$ cat src/rtl/rgb_led_pwm_pkg.sv
`default_nettype none
// ============================================================================
// Module : rgb_led_pwm_pkg
// Brief  : Shared mode encoding and gamma mapping for the RGB LED PWM block.
// Rev    : 1.0
// ============================================================================
package rgb_led_pwm_pkg;

    typedef enum logic [1:0] {
        MODE_OFF     = 2'd0,
        MODE_STEADY  = 2'd1,
        MODE_BLINK   = 2'd2,
        MODE_BREATHE = 2'd3
    } mode_e;

    localparam int c_gamma_w = 12;

    // (d*(d+1)) >> bits keeps 0 -> 0 and all-ones -> all-ones for any width.
    function automatic logic [c_gamma_w-1:0] gamma_map(
        input logic [c_gamma_w-1:0] duty,
        input int unsigned          bits
    );
        logic [2*c_gamma_w:0] sq;
        sq = {{(c_gamma_w+1){1'b0}}, duty} * ({{(c_gamma_w+1){1'b0}}, duty} + 1'b1);
        return c_gamma_w'(sq >> bits);
    endfunction

endpackage
`default_nettype wire

$ cat src/rtl/rgb_led_pwm_chan.sv
`default_nettype none
// ============================================================================
// Module : rgb_led_pwm_chan
// Brief  : One RGB LED: committed mode/duty registers, compare and output flop.
// Build  : RGB_LED_PWM_GAMMA_EN selects gamma-mapped duty at commit.
// Rev    : 1.0
// ============================================================================
module rgb_led_pwm_chan
    import rgb_led_pwm_pkg::*;
#(
    parameter int PWM_BITS = 8
) (
    input  logic                    clk,
    input  logic                    arst_n,
    input  logic                    i_load,
    input  logic [1:0]              i_mode,
    input  logic [3*PWM_BITS-1:0]   i_rgb,
    input  logic [PWM_BITS-1:0]     i_pwm_cnt,
    input  logic                    i_blink_phase,
    input  logic [PWM_BITS-1:0]     i_env,
    output logic [2:0]              o_led
);

    localparam logic [PWM_BITS:0] c_env_full = {1'b1, {PWM_BITS{1'b0}}};

    mode_e                      mode_q, mode_d;
    logic [2:0][PWM_BITS-1:0]   duty_q, duty_d;
    logic [2:0]                 led_q, led_d;
    logic [PWM_BITS:0]          w_env_sat;
    logic [2:0]                 w_on_steady;
    logic [2:0]                 w_on_breathe;

    // A full-scale envelope must reproduce the duty exactly, so P counts as 2^PWM_BITS.
    assign w_env_sat = (i_env == '1) ? c_env_full : {1'b0, i_env};

    always_comb begin
        mode_d = mode_q;
        duty_d = duty_q;
        if (i_load) begin
            mode_d = mode_e'(i_mode);
            for (int c = 0; c < 3; c++) begin
`ifdef RGB_LED_PWM_GAMMA_EN
                duty_d[c] = PWM_BITS'(gamma_map(c_gamma_w'(i_rgb[c*PWM_BITS +: PWM_BITS]), PWM_BITS));
`else
                duty_d[c] = i_rgb[c*PWM_BITS +: PWM_BITS];
`endif
            end
        end
    end

    for (genvar c = 0; c < 3; c++) begin : g_col
        logic [2*PWM_BITS-1:0] w_prod;
        logic [PWM_BITS-1:0]   w_eff;

        assign w_prod          = (2*PWM_BITS)'(duty_q[c]) * (2*PWM_BITS)'(w_env_sat);
        assign w_eff           = PWM_BITS'(w_prod >> PWM_BITS);
        assign w_on_steady[c]  = (i_pwm_cnt < duty_q[c]);
        assign w_on_breathe[c] = (i_pwm_cnt < w_eff);
    end

    always_comb begin
        led_d = 3'b000;
        case (mode_q)
            MODE_OFF:     led_d = 3'b000;
            MODE_STEADY:  led_d = w_on_steady;
            MODE_BLINK:   led_d = w_on_steady & {3{i_blink_phase}};
            MODE_BREATHE: led_d = w_on_breathe;
            default:      led_d = 3'b000;
        endcase
    end

    always_ff @(posedge clk or negedge arst_n) begin
        if (!arst_n) begin
            mode_q <= MODE_OFF;
            duty_q <= '0;
            led_q  <= 3'b000;
        end else begin
            mode_q <= mode_d;
            duty_q <= duty_d;
            led_q  <= led_d;
        end
    end

    assign o_led = led_q;

endmodule
`default_nettype wire

$ cat src/rtl/rgb_led_pwm.sv
`default_nettype none
// ============================================================================
// Module : rgb_led_pwm
// Brief  : Multi-LED RGB PWM driver with OFF/STEADY/BLINK/BREATHE modes and a
//          single-entry configuration slot committed at PWM frame boundaries.
// Build  : define RGB_LED_PWM_GAMMA_EN for gamma-mapped duty values.
// Rev    : 1.0
// ============================================================================
module rgb_led_pwm
    import rgb_led_pwm_pkg::*;
#(
    parameter int NUM_LEDS    = 4,
    parameter int PWM_BITS    = 8,
    parameter int BLINK_HALF  = 25_000_000,
    parameter int BREATHE_DIV = 392,
    localparam int LED_W      = (NUM_LEDS > 1) ? $clog2(NUM_LEDS) : 1
) (
    input  logic                    clk_100mhz,
    input  logic                    arst_n,
    input  logic                    cfg_valid,
    output logic                    cfg_ready,
    input  logic [LED_W-1:0]        cfg_led,
    input  logic [1:0]              cfg_mode,
    input  logic [3*PWM_BITS-1:0]   cfg_rgb,
    output logic [3*NUM_LEDS-1:0]   led_rgb,
    output logic                    frame_tick
);

    localparam int c_blink_w = (BLINK_HALF > 1) ? $clog2(BLINK_HALF) : 1;
    localparam int c_div_w   = (BREATHE_DIV > 1) ? $clog2(BREATHE_DIV) : 1;

    localparam logic [PWM_BITS-1:0]  c_cnt_last   = {{(PWM_BITS-1){1'b1}}, 1'b0};
    localparam logic [c_blink_w-1:0] c_blink_last = c_blink_w'(BLINK_HALF - 1);
    localparam logic [c_div_w-1:0]   c_div_last   = c_div_w'(BREATHE_DIV - 1);

    logic [PWM_BITS-1:0]     pwm_cnt_q, pwm_cnt_d;
    logic                    frame_tick_q, frame_tick_d;
    logic [c_blink_w-1:0]    blink_cnt_q, blink_cnt_d;
    logic                    blink_phase_q, blink_phase_d;
    logic [c_div_w-1:0]      div_cnt_q, div_cnt_d;
    logic [PWM_BITS-1:0]     env_q, env_d;
    logic                    env_rise_q, env_rise_d;
    logic                    pending_q, pending_d;
    logic [LED_W-1:0]        slot_led_q, slot_led_d;
    mode_e                   slot_mode_q, slot_mode_d;
    logic [3*PWM_BITS-1:0]   slot_rgb_q, slot_rgb_d;
    logic                    w_accept;
    logic                    w_commit;

    assign w_accept = cfg_valid & ~pending_q;
    assign w_commit = frame_tick_q & pending_q;

    // Frame of 2^PWM_BITS-1 cycles; the tick flop is aligned with the last count.
    always_comb begin
        pwm_cnt_d     = (pwm_cnt_q == c_cnt_last) ? '0 : pwm_cnt_q + 1'b1;
        frame_tick_d  = (pwm_cnt_d == c_cnt_last);
        blink_cnt_d   = blink_cnt_q + 1'b1;
        blink_phase_d = blink_phase_q;
        if (blink_cnt_q == c_blink_last) begin
            blink_cnt_d   = '0;
            blink_phase_d = ~blink_phase_q;
        end
    end

    // Triangle envelope: each extreme is held for one step, then direction flips.
    always_comb begin
        div_cnt_d  = div_cnt_q;
        env_d      = env_q;
        env_rise_d = env_rise_q;
        if (frame_tick_q) begin
            if (div_cnt_q == c_div_last) begin
                div_cnt_d = '0;
                if (env_rise_q) begin
                    if (env_q == '1) begin
                        env_d      = env_q - 1'b1;
                        env_rise_d = 1'b0;
                    end else begin
                        env_d = env_q + 1'b1;
                    end
                end else begin
                    if (env_q == '0) begin
                        env_d      = env_q + 1'b1;
                        env_rise_d = 1'b1;
                    end else begin
                        env_d = env_q - 1'b1;
                    end
                end
            end else begin
                div_cnt_d = div_cnt_q + 1'b1;
            end
        end
    end

    always_comb begin
        pending_d   = pending_q;
        slot_led_d  = slot_led_q;
        slot_mode_d = slot_mode_q;
        slot_rgb_d  = slot_rgb_q;
        if (w_commit) begin
            pending_d = 1'b0;
        end
        if (w_accept) begin
            pending_d   = 1'b1;
            slot_led_d  = cfg_led;
            slot_mode_d = mode_e'(cfg_mode);
            slot_rgb_d  = cfg_rgb;
        end
    end

    always_ff @(posedge clk_100mhz or negedge arst_n) begin
        if (!arst_n) begin
            pwm_cnt_q     <= '0;
            frame_tick_q  <= 1'b0;
            blink_cnt_q   <= '0;
            blink_phase_q <= 1'b0;
            div_cnt_q     <= '0;
            env_q         <= '0;
            env_rise_q    <= 1'b1;
            pending_q     <= 1'b0;
            slot_led_q    <= '0;
            slot_mode_q   <= MODE_OFF;
            slot_rgb_q    <= '0;
        end else begin
            pwm_cnt_q     <= pwm_cnt_d;
            frame_tick_q  <= frame_tick_d;
            blink_cnt_q   <= blink_cnt_d;
            blink_phase_q <= blink_phase_d;
            div_cnt_q     <= div_cnt_d;
            env_q         <= env_d;
            env_rise_q    <= env_rise_d;
            pending_q     <= pending_d;
            slot_led_q    <= slot_led_d;
            slot_mode_q   <= slot_mode_d;
            slot_rgb_q    <= slot_rgb_d;
        end
    end

    // An out-of-range index matches no channel, so its commit is silently dropped.
    for (genvar i = 0; i < NUM_LEDS; i++) begin : g_led
        rgb_led_pwm_chan #(
            .PWM_BITS(PWM_BITS)
        ) u_chan (
            .clk           (clk_100mhz),
            .arst_n        (arst_n),
            .i_load        (w_commit && (slot_led_q == LED_W'(i))),
            .i_mode        (slot_mode_q),
            .i_rgb         (slot_rgb_q),
            .i_pwm_cnt     (pwm_cnt_q),
            .i_blink_phase (blink_phase_q),
            .i_env         (env_q),
            .o_led         (led_rgb[3*i +: 3])
        );
    end

    assign cfg_ready  = ~pending_q;
    assign frame_tick = frame_tick_q;

endmodule
`default_nettype wire
$ cat config.mk
export PLATFORM = ihp-sg13g2
export DESIGN_NAME = rgb_led_pwm
export DESIGN_NICKNAME = d
export VERILOG_FILES = /design/src/rtl/rgb_led_pwm_pkg.sv /design/src/rtl/rgb_led_pwm_chan.sv /design/src/rtl/rgb_led_pwm.sv
export SDC_FILE = /design/constraint.sdc
export NUM_CORES = 2
export LEC_CHECK = 0
export BUFFER_PORTS_ARGS = -buffer_cell sg13g2_buf_2
export CAP_MARGIN = 15
export CORE_ASPECT_RATIO = 0.8
export CORE_UTILIZATION = 70
export DETAILED_ROUTE_END_ITERATION = 12
export PLACE_DENSITY = 0.87
export REMOVE_ABC_BUFFERS = 1
export SLEW_MARGIN = 20
export SYNTH_ARGS = -nofsm -noshare
export SYNTH_HDL_FRONTEND = slang
export SYNTH_HIERARCHICAL = 1
export SYNTH_SLANG_ARGS = --single-unit
$ cat constraint.sdc
create_clock -name clk_100mhz -period 9.7 [get_ports clk_100mhz]
set_input_delay 1.94 -clock clk_100mhz [delete_from_list [all_inputs] [get_ports clk_100mhz]]
set_output_delay 1.94 -clock clk_100mhz [all_outputs]
set_load 0.01 [all_outputs]
---- After elaboration in Yosys (flattened, before gate mapping) ----
Index checks and enable logic that the tools add are counted.
cells by class
  $add $sub $neg .......................... 5
  multipliers ............................. 12
  magnitude comparators ................... 24
  equality and inequality tests ........... 20
  muxes and demuxes ....................... 16
  bitwise logic cells ..................... 8
  reductions and logical operators ........ 12
operator list
  kind                     number
  $lt A8 B8 Y1             24
  $mul A8 B9 Y16           12
  $pmux W3 S4              4
  $mux W8                  4
  $add A25 B1 Y25 const B  1
  $eq A25 B25 Y1 const B   1
  $mux W25                 1
  $eq A8 B8 Y1 const B     3
  $eq A2 B2 Y1 const B     10
  $mux W9                  2
  $add A8 B1 Y8 const B    2
  $and A3 B3 Y3            4
  $eq A2 B1 Y1 const B     5
  $logic_not A2 Y1         5
  $add A9 B1 Y9 const B    1
  $eq A9 B9 Y1 const B     1
  $logic_not A8 Y1         1
  $sub A8 B1 Y8 const B    1
  $mux W1                  5
  $logic_and A1 B1 Y1      4
  $and A1 B1 Y1            2
  $not A1 Y1               2
  $reduce_and A2 Y1        1
  $reduce_bool A2 Y1       1
storage, ports and cells
  flip-flop bits (word level) ............. 198
  input port bits ......................... 31
  output and inout port bits .............. 14
  word-level logic and storage cells ...... 128

---- Logic depth before layout (Yosys ltp) ----
  depth after elaboration ................. 5
  mapped depth ............................ 32

---- Modules after synthesis ----
Netlist, hierarchy kept.
by module, submodules not included
  module            instances  cells each  area each (µm²)
  rgb_led_pwm_chan  4          1706        18167.9
  rgb_led_pwm       1          347         6889.0

---- Worst setup path before layout ----
OpenSTA, ideal clock, no wires.
  path type ............................... reg2reg
  start ................................... register env_q[2]
  end ..................................... register g_led[0].u_chan.led_q[0]
  setup time .............................. 0.127 ns
  arrival time ............................ 3.375 ns
  required time ........................... 9.573 ns
  slack ................................... 6.198 ns
  cell stages (with the launch flop) ...... 31
  buffers on the path ..................... 7
  period minus slack after synthesis ...... 3.502 ns
  path through ............................ dfrbpq_1 -> buf_16 -> nand2_2 -> xor2_1 -> buf_4 -> mux2_1 -> nor4_1 -> o21ai_1 -> xnor2_1 -> o21ai_1 -> buf_2 -> or2_1 -> buf_2 -> a221oi_1 -> buf_2 -> nor3_1 -> nor4_2 -> nand3_1 -> a21oi_1 -> o21ai_1 -> and3_1 -> buf_2 -> a21o_1 -> o21ai_1 -> buf_4 -> inv_2 -> nand3_1 -> nor2_1 -> nor4_2 -> a22oi_1 -> o21ai_1
between the ends
  cells in the longest elaborated chain, start to end .. 5
ends and longest elaborated chain
  what                          line                    text
  start, declared               rgb_led_pwm.sv:41       logic [PWM_BITS-1:0] env_q, env_d;
  start signal, assigned        rgb_led_pwm.sv:129      env_q <= env_d;
  $eq A8 B8 Y1                  rgb_led_pwm_chan.sv:34  assign w_env_sat = (i_env == '1) ? c_env_full : {1'b0, i_env};
  $mux W9 *                     rgb_led_pwm_chan.sv:34
  $mul A8 B9 Y16 *              rgb_led_pwm_chan.sv:55  assign w_prod = (2*PWM_BITS)'(duty_q[c]) * (2*PWM_BITS)'(w_env_sat);
  $lt A8 B8 Y1 *                rgb_led_pwm_chan.sv:58  assign w_on_breathe[c] = (i_pwm_cnt < w_eff);
  $pmux W3 S4 *                 rgb_led_pwm_chan.sv:63  case (mode_q)
  via g_led[0].u_chan.led_d[0]  rgb_led_pwm_chan.sv:28  logic [2:0] led_q, led_d;
  end signal, assigned          rgb_led_pwm_chan.sv:80  led_q <= led_d;
  end, declared                 rgb_led_pwm_chan.sv:28
The timed path passes the listed nets; every way through them passes the cells marked *.
A chain may end at the register's enable or synchronous reset.

---- Final worst setup path ----
  start ................................... register env_q[1]
  end ..................................... register g_led[3].u_chan.led_q[0]
between the ends
  cells in the longest elaborated chain, start to end .. 5
ends and longest elaborated chain
  what                          line
  $eq A8 B8 Y1                  rgb_led_pwm_chan.sv:34
  $mux W9 *                     rgb_led_pwm_chan.sv:34
  $mul A8 B9 Y16 *              rgb_led_pwm_chan.sv:55
  $lt A8 B8 Y1 *                rgb_led_pwm_chan.sv:58
  $pmux W3 S4 *                 rgb_led_pwm_chan.sv:63
  via g_led[3].u_chan.led_d[0]  rgb_led_pwm_chan.sv:28
  end signal, assigned          rgb_led_pwm_chan.sv:80
  end, declared                 rgb_led_pwm_chan.sv:28
Marked as above.

==> impl_results.md <==
* Status: finished with violations
* Failing checks: fanout limit
* Hold_buf cts at 0
* Die height at 337 um
* Post-Synthesis Cells at 7171
* Arrival @ worst endpoint at 5.46 ns
* DRT Metal2 WL at 82300 um
* Final GP Congestion at 0.553
* First-pass GRT wire length at 306000 um
* FF-to-FF Start: env_q[1]
* Worst hold margin at 0.285 ns
* Largest cells by area after synthesis: dfrbpq_1 (12%), xnor2_1 (12%), nand2_1 (11%), o21ai_1 (8.3%), nor2_1 (5.2%)
* H-tree depth at 5
* RR Endpoint: g_led[3].u_chan/o_led[0]
* LEAKAGE at 2550 nW
* Initial Util at 70.8%
* Max IR drop VDD at 1.34 mV
* Hold Path Sink: div_cnt_q[2]
* Root Buffer: buf_16
* Fmax achieved at 189 MHz
* Setup crit start kind: register
* DR pass1 iterations at 5
* Resize count post-CTS at 0
* Core Region at 112000 um^2
* Non-Filler Instances at 7001
* Slowest CP cell: a221oi_1
* DP HPWL at 155000 um
* Largest net degree at the start of global routing at 17
* CTS max path bufs at 3
* Vias in the first global route at 45800
* Antenna fix cells at 0
* Final net count at 7028
* Clock Skews at 0.0145 ns
* Final wirelength at 198000 um
* Slew Limit Fails at 0
* Antenna Nets Post-Route at 0
* # Post-CTS Setup Buffers at 0
* CP Max Fanout at 8
* Period utilization at 54.5%
* Iter 0 DRT Violations at 4657
* Metal4 routed WL at 27100 um
* Final hold violation count at 0
* WP data required at 9.88 ns
* # clock sinks at 198
* DRC violations left at 0
* Initial antenna violation count at 0
* Worst skew pair latency at 0.30 ns
* Max-fanout violation count at 1
* Rel. slew slack at 74.7%
* Worst path max stage delay at 0.42 ns
* Metal3 wire len at 87100 um
* Area Growth Syn to Fin at -2.60%
* Setup TNS at 0 ns
* Sequential share of the synthesized area at 12.2%
* Minimum clock period at 5.28 ns
* Site row count at 79
* Top cell type's share of synthesized area at 12.2%
* Highest metal used: Metal5
* Hold WC Path Type: register to register
* Die area at 139000 um^2
* DR vias/cell at 7.19
* Num CTS Buffers at 49
* Critical Path Most Common Cell: buf_1
* CP endpoint kind: register
* MaxCap Viol Count at 0
* Tightest Pin Transition at 0.634 ns
* Share of cells above drive strength 1 at 2.61%
* R2r setup slk at 4.42 ns
* Mean Syn Cell Area at 11.1 um^2
* Setup-failing EPs final at 0
* IO Count at 45
* Seq cells post-synth at 198
* CTS tree: built
* Well tap count at 0
* Crit path kind: register to register
* Clk slew on worst S/H paths at 0.02 ns
* Final design utilization at 69.0%
* Hold Path Stages at 1
* R2R depth at 28
* Cell taking the most area after synthesis: dfrbpq_1
* Port Buf Inserts at 44
* Final-layout fill cell count at 5742
* Die width at 412 um
* Placed cell count at 6946
* GRT Util Overall at 18.0%
* Average wire per standard cell at 28.4 um
* Synth unique cells at 38
* Grt ovf at 0
* Yosys Warn Count at 7
* Vias at 50300
* Worst hold start: div_cnt_q[2]
* RSZ-0062 raised after global routing: no
* Worst Setup SP: env_q[1]
* PD cells at 28.4 nW/um^2
* Area of the mapped netlist at 79600 um^2
==> synthesized netlist by cell type <==
cell,instances
a21oi_1,408
o21ai_1,730
buf_16,20
nand2b_1,120
a221oi_1,133
nand3_1,210
buf_4,97
a21oi_2,12
nand3b_1,18
and4_2,1
a21o_1,119
mux2_1,184
inv_2,8
inv_1,256
and3_1,68
nor2_1,568
dfrbpq_1,198
or3_1,34
nor2b_1,109
buf_1,503
and4_1,28
nor2_2,11
or2_1,145
nand4_1,129
nor3_1,170
nor2b_2,4
xor2_1,280
buf_2,160
buf_8,62
nand2_2,28
nand2_1,1239
and2_1,222
nor4_1,38
nor4_2,13
or4_1,10
xnor2_1,657
a22oi_1,166
nor3_2,13
==> through the flow <==
stage,setup slack (ns),power [W],instance area [um^2]
finish,4.42,0.00220,77500
CTS,4.61,0.00219,77500
global placement,4.92,0.00115,75200
global route,4.14,0.00223,77500
detailed placement,4.73,0.00115,75200
floorplan,3.77,0.00112,70700
==> metal layers <==
layer | global-route usage [%] | vias up
Metal1 | - | 23500
Metal2 | 41.8 | 22600
Metal3 | 28.4 | 3959
Metal4 | 3.01 | 199
Metal5 | 0.224 | -
==> cell type report <==
class | count | area (um^2) | share of cell area, %
Multi-Input combinational cell | 5867 | 59500 | 76.8
Sequential cell | 198 | 9700 | 12.5
Timing Repair Buffer | 617 | 4560 | 5.88
Clock buffer | 49 | 2220 | 2.87
Inverter | 264 | 1450 | 1.87
Clock inverter | 6 | 32.7 | 0.0421
==> sequential cells by signal, indices dropped and copies added, names as in the netlist <==
signal and count:
frame_tick 1, env_rise_q 1, g_led.u_chan/duty_q 96, slot_rgb_q 24
slot_mode_q 2, pending_q 1, pwm_cnt_q 8, g_led.u_chan/o_led 12
env_q 8, blink_cnt_q 25, div_cnt_q 9, slot_led_q 2
g_led.u_chan/mode_q 8, blink_phase_q 1
==> how the worst max path moves through the flow <==
stage / slack [ns] / cells after the start / to
floorplan: 3.77 / 22 / g_led[0].u_chan/o_led[0]
global placement: 4.92 / 29 / g_led[0].u_chan/o_led[2]
detailed placement: 4.73 / 29 / g_led[0].u_chan/o_led[2]
CTS: 4.61 / 28 / g_led[3].u_chan/o_led[0]
global route: 4.14 / 29 / g_led[0].u_chan/o_led[2]
finish: 4.42 / 28 / g_led[3].u_chan/o_led[0]
==> worst max-delay path: cells and delay by family (launching register included) <==
| family | cells | cell delay (ns) |
|---|---|---|
| AOI/OAI and AO/OA | 9 | 1.71 |
| buffers and inverters | 7 | 1.36 |
| and+or+nand+nor | 9 | 1.27 |
| xor gates and xnor gates | 2 | 0.44 |
| DFF | 1 | 0.26 |
| muxes | 1 | 0.10 |
==> logic make-up after synthesis <==
logic type	synth area share, %
xor gates and xnor gates	17.1
DFF	12.2
muxes	4.20
and+or+nand+nor	33.7
AOI/OAI and AO/OA	19.8
buffers and inverters	13.0
==> power by group <==
| group | total, W | internal [W] | switching (W) |
|---|---|---|---|
| Clock | 0.00106 | 0.000734 | 0.000323 |
| Combinational | 0.0000243 | 0.00000756 | 0.0000159 |
| Sequential | 0.00112 | 0.00111 | 0.0000121 |
==> cell usage in the layout, fill, tap and decap left out, types with 184 or more instances in the layout <==
master	synthesis	layout
o21ai_1	730	730
nand3_1	210	210
mux2_1	184	184
nor2_1	568	568
a21oi_1	408	408
buf_1	503	573
nand2_1	1239	1239
and2_1	222	222
inv_1	256	262
dfrbpq_1	198	198
xnor2_1	657	657
xor2_1	280	280
Note: power is estimated with default switching activity, not from simulation.
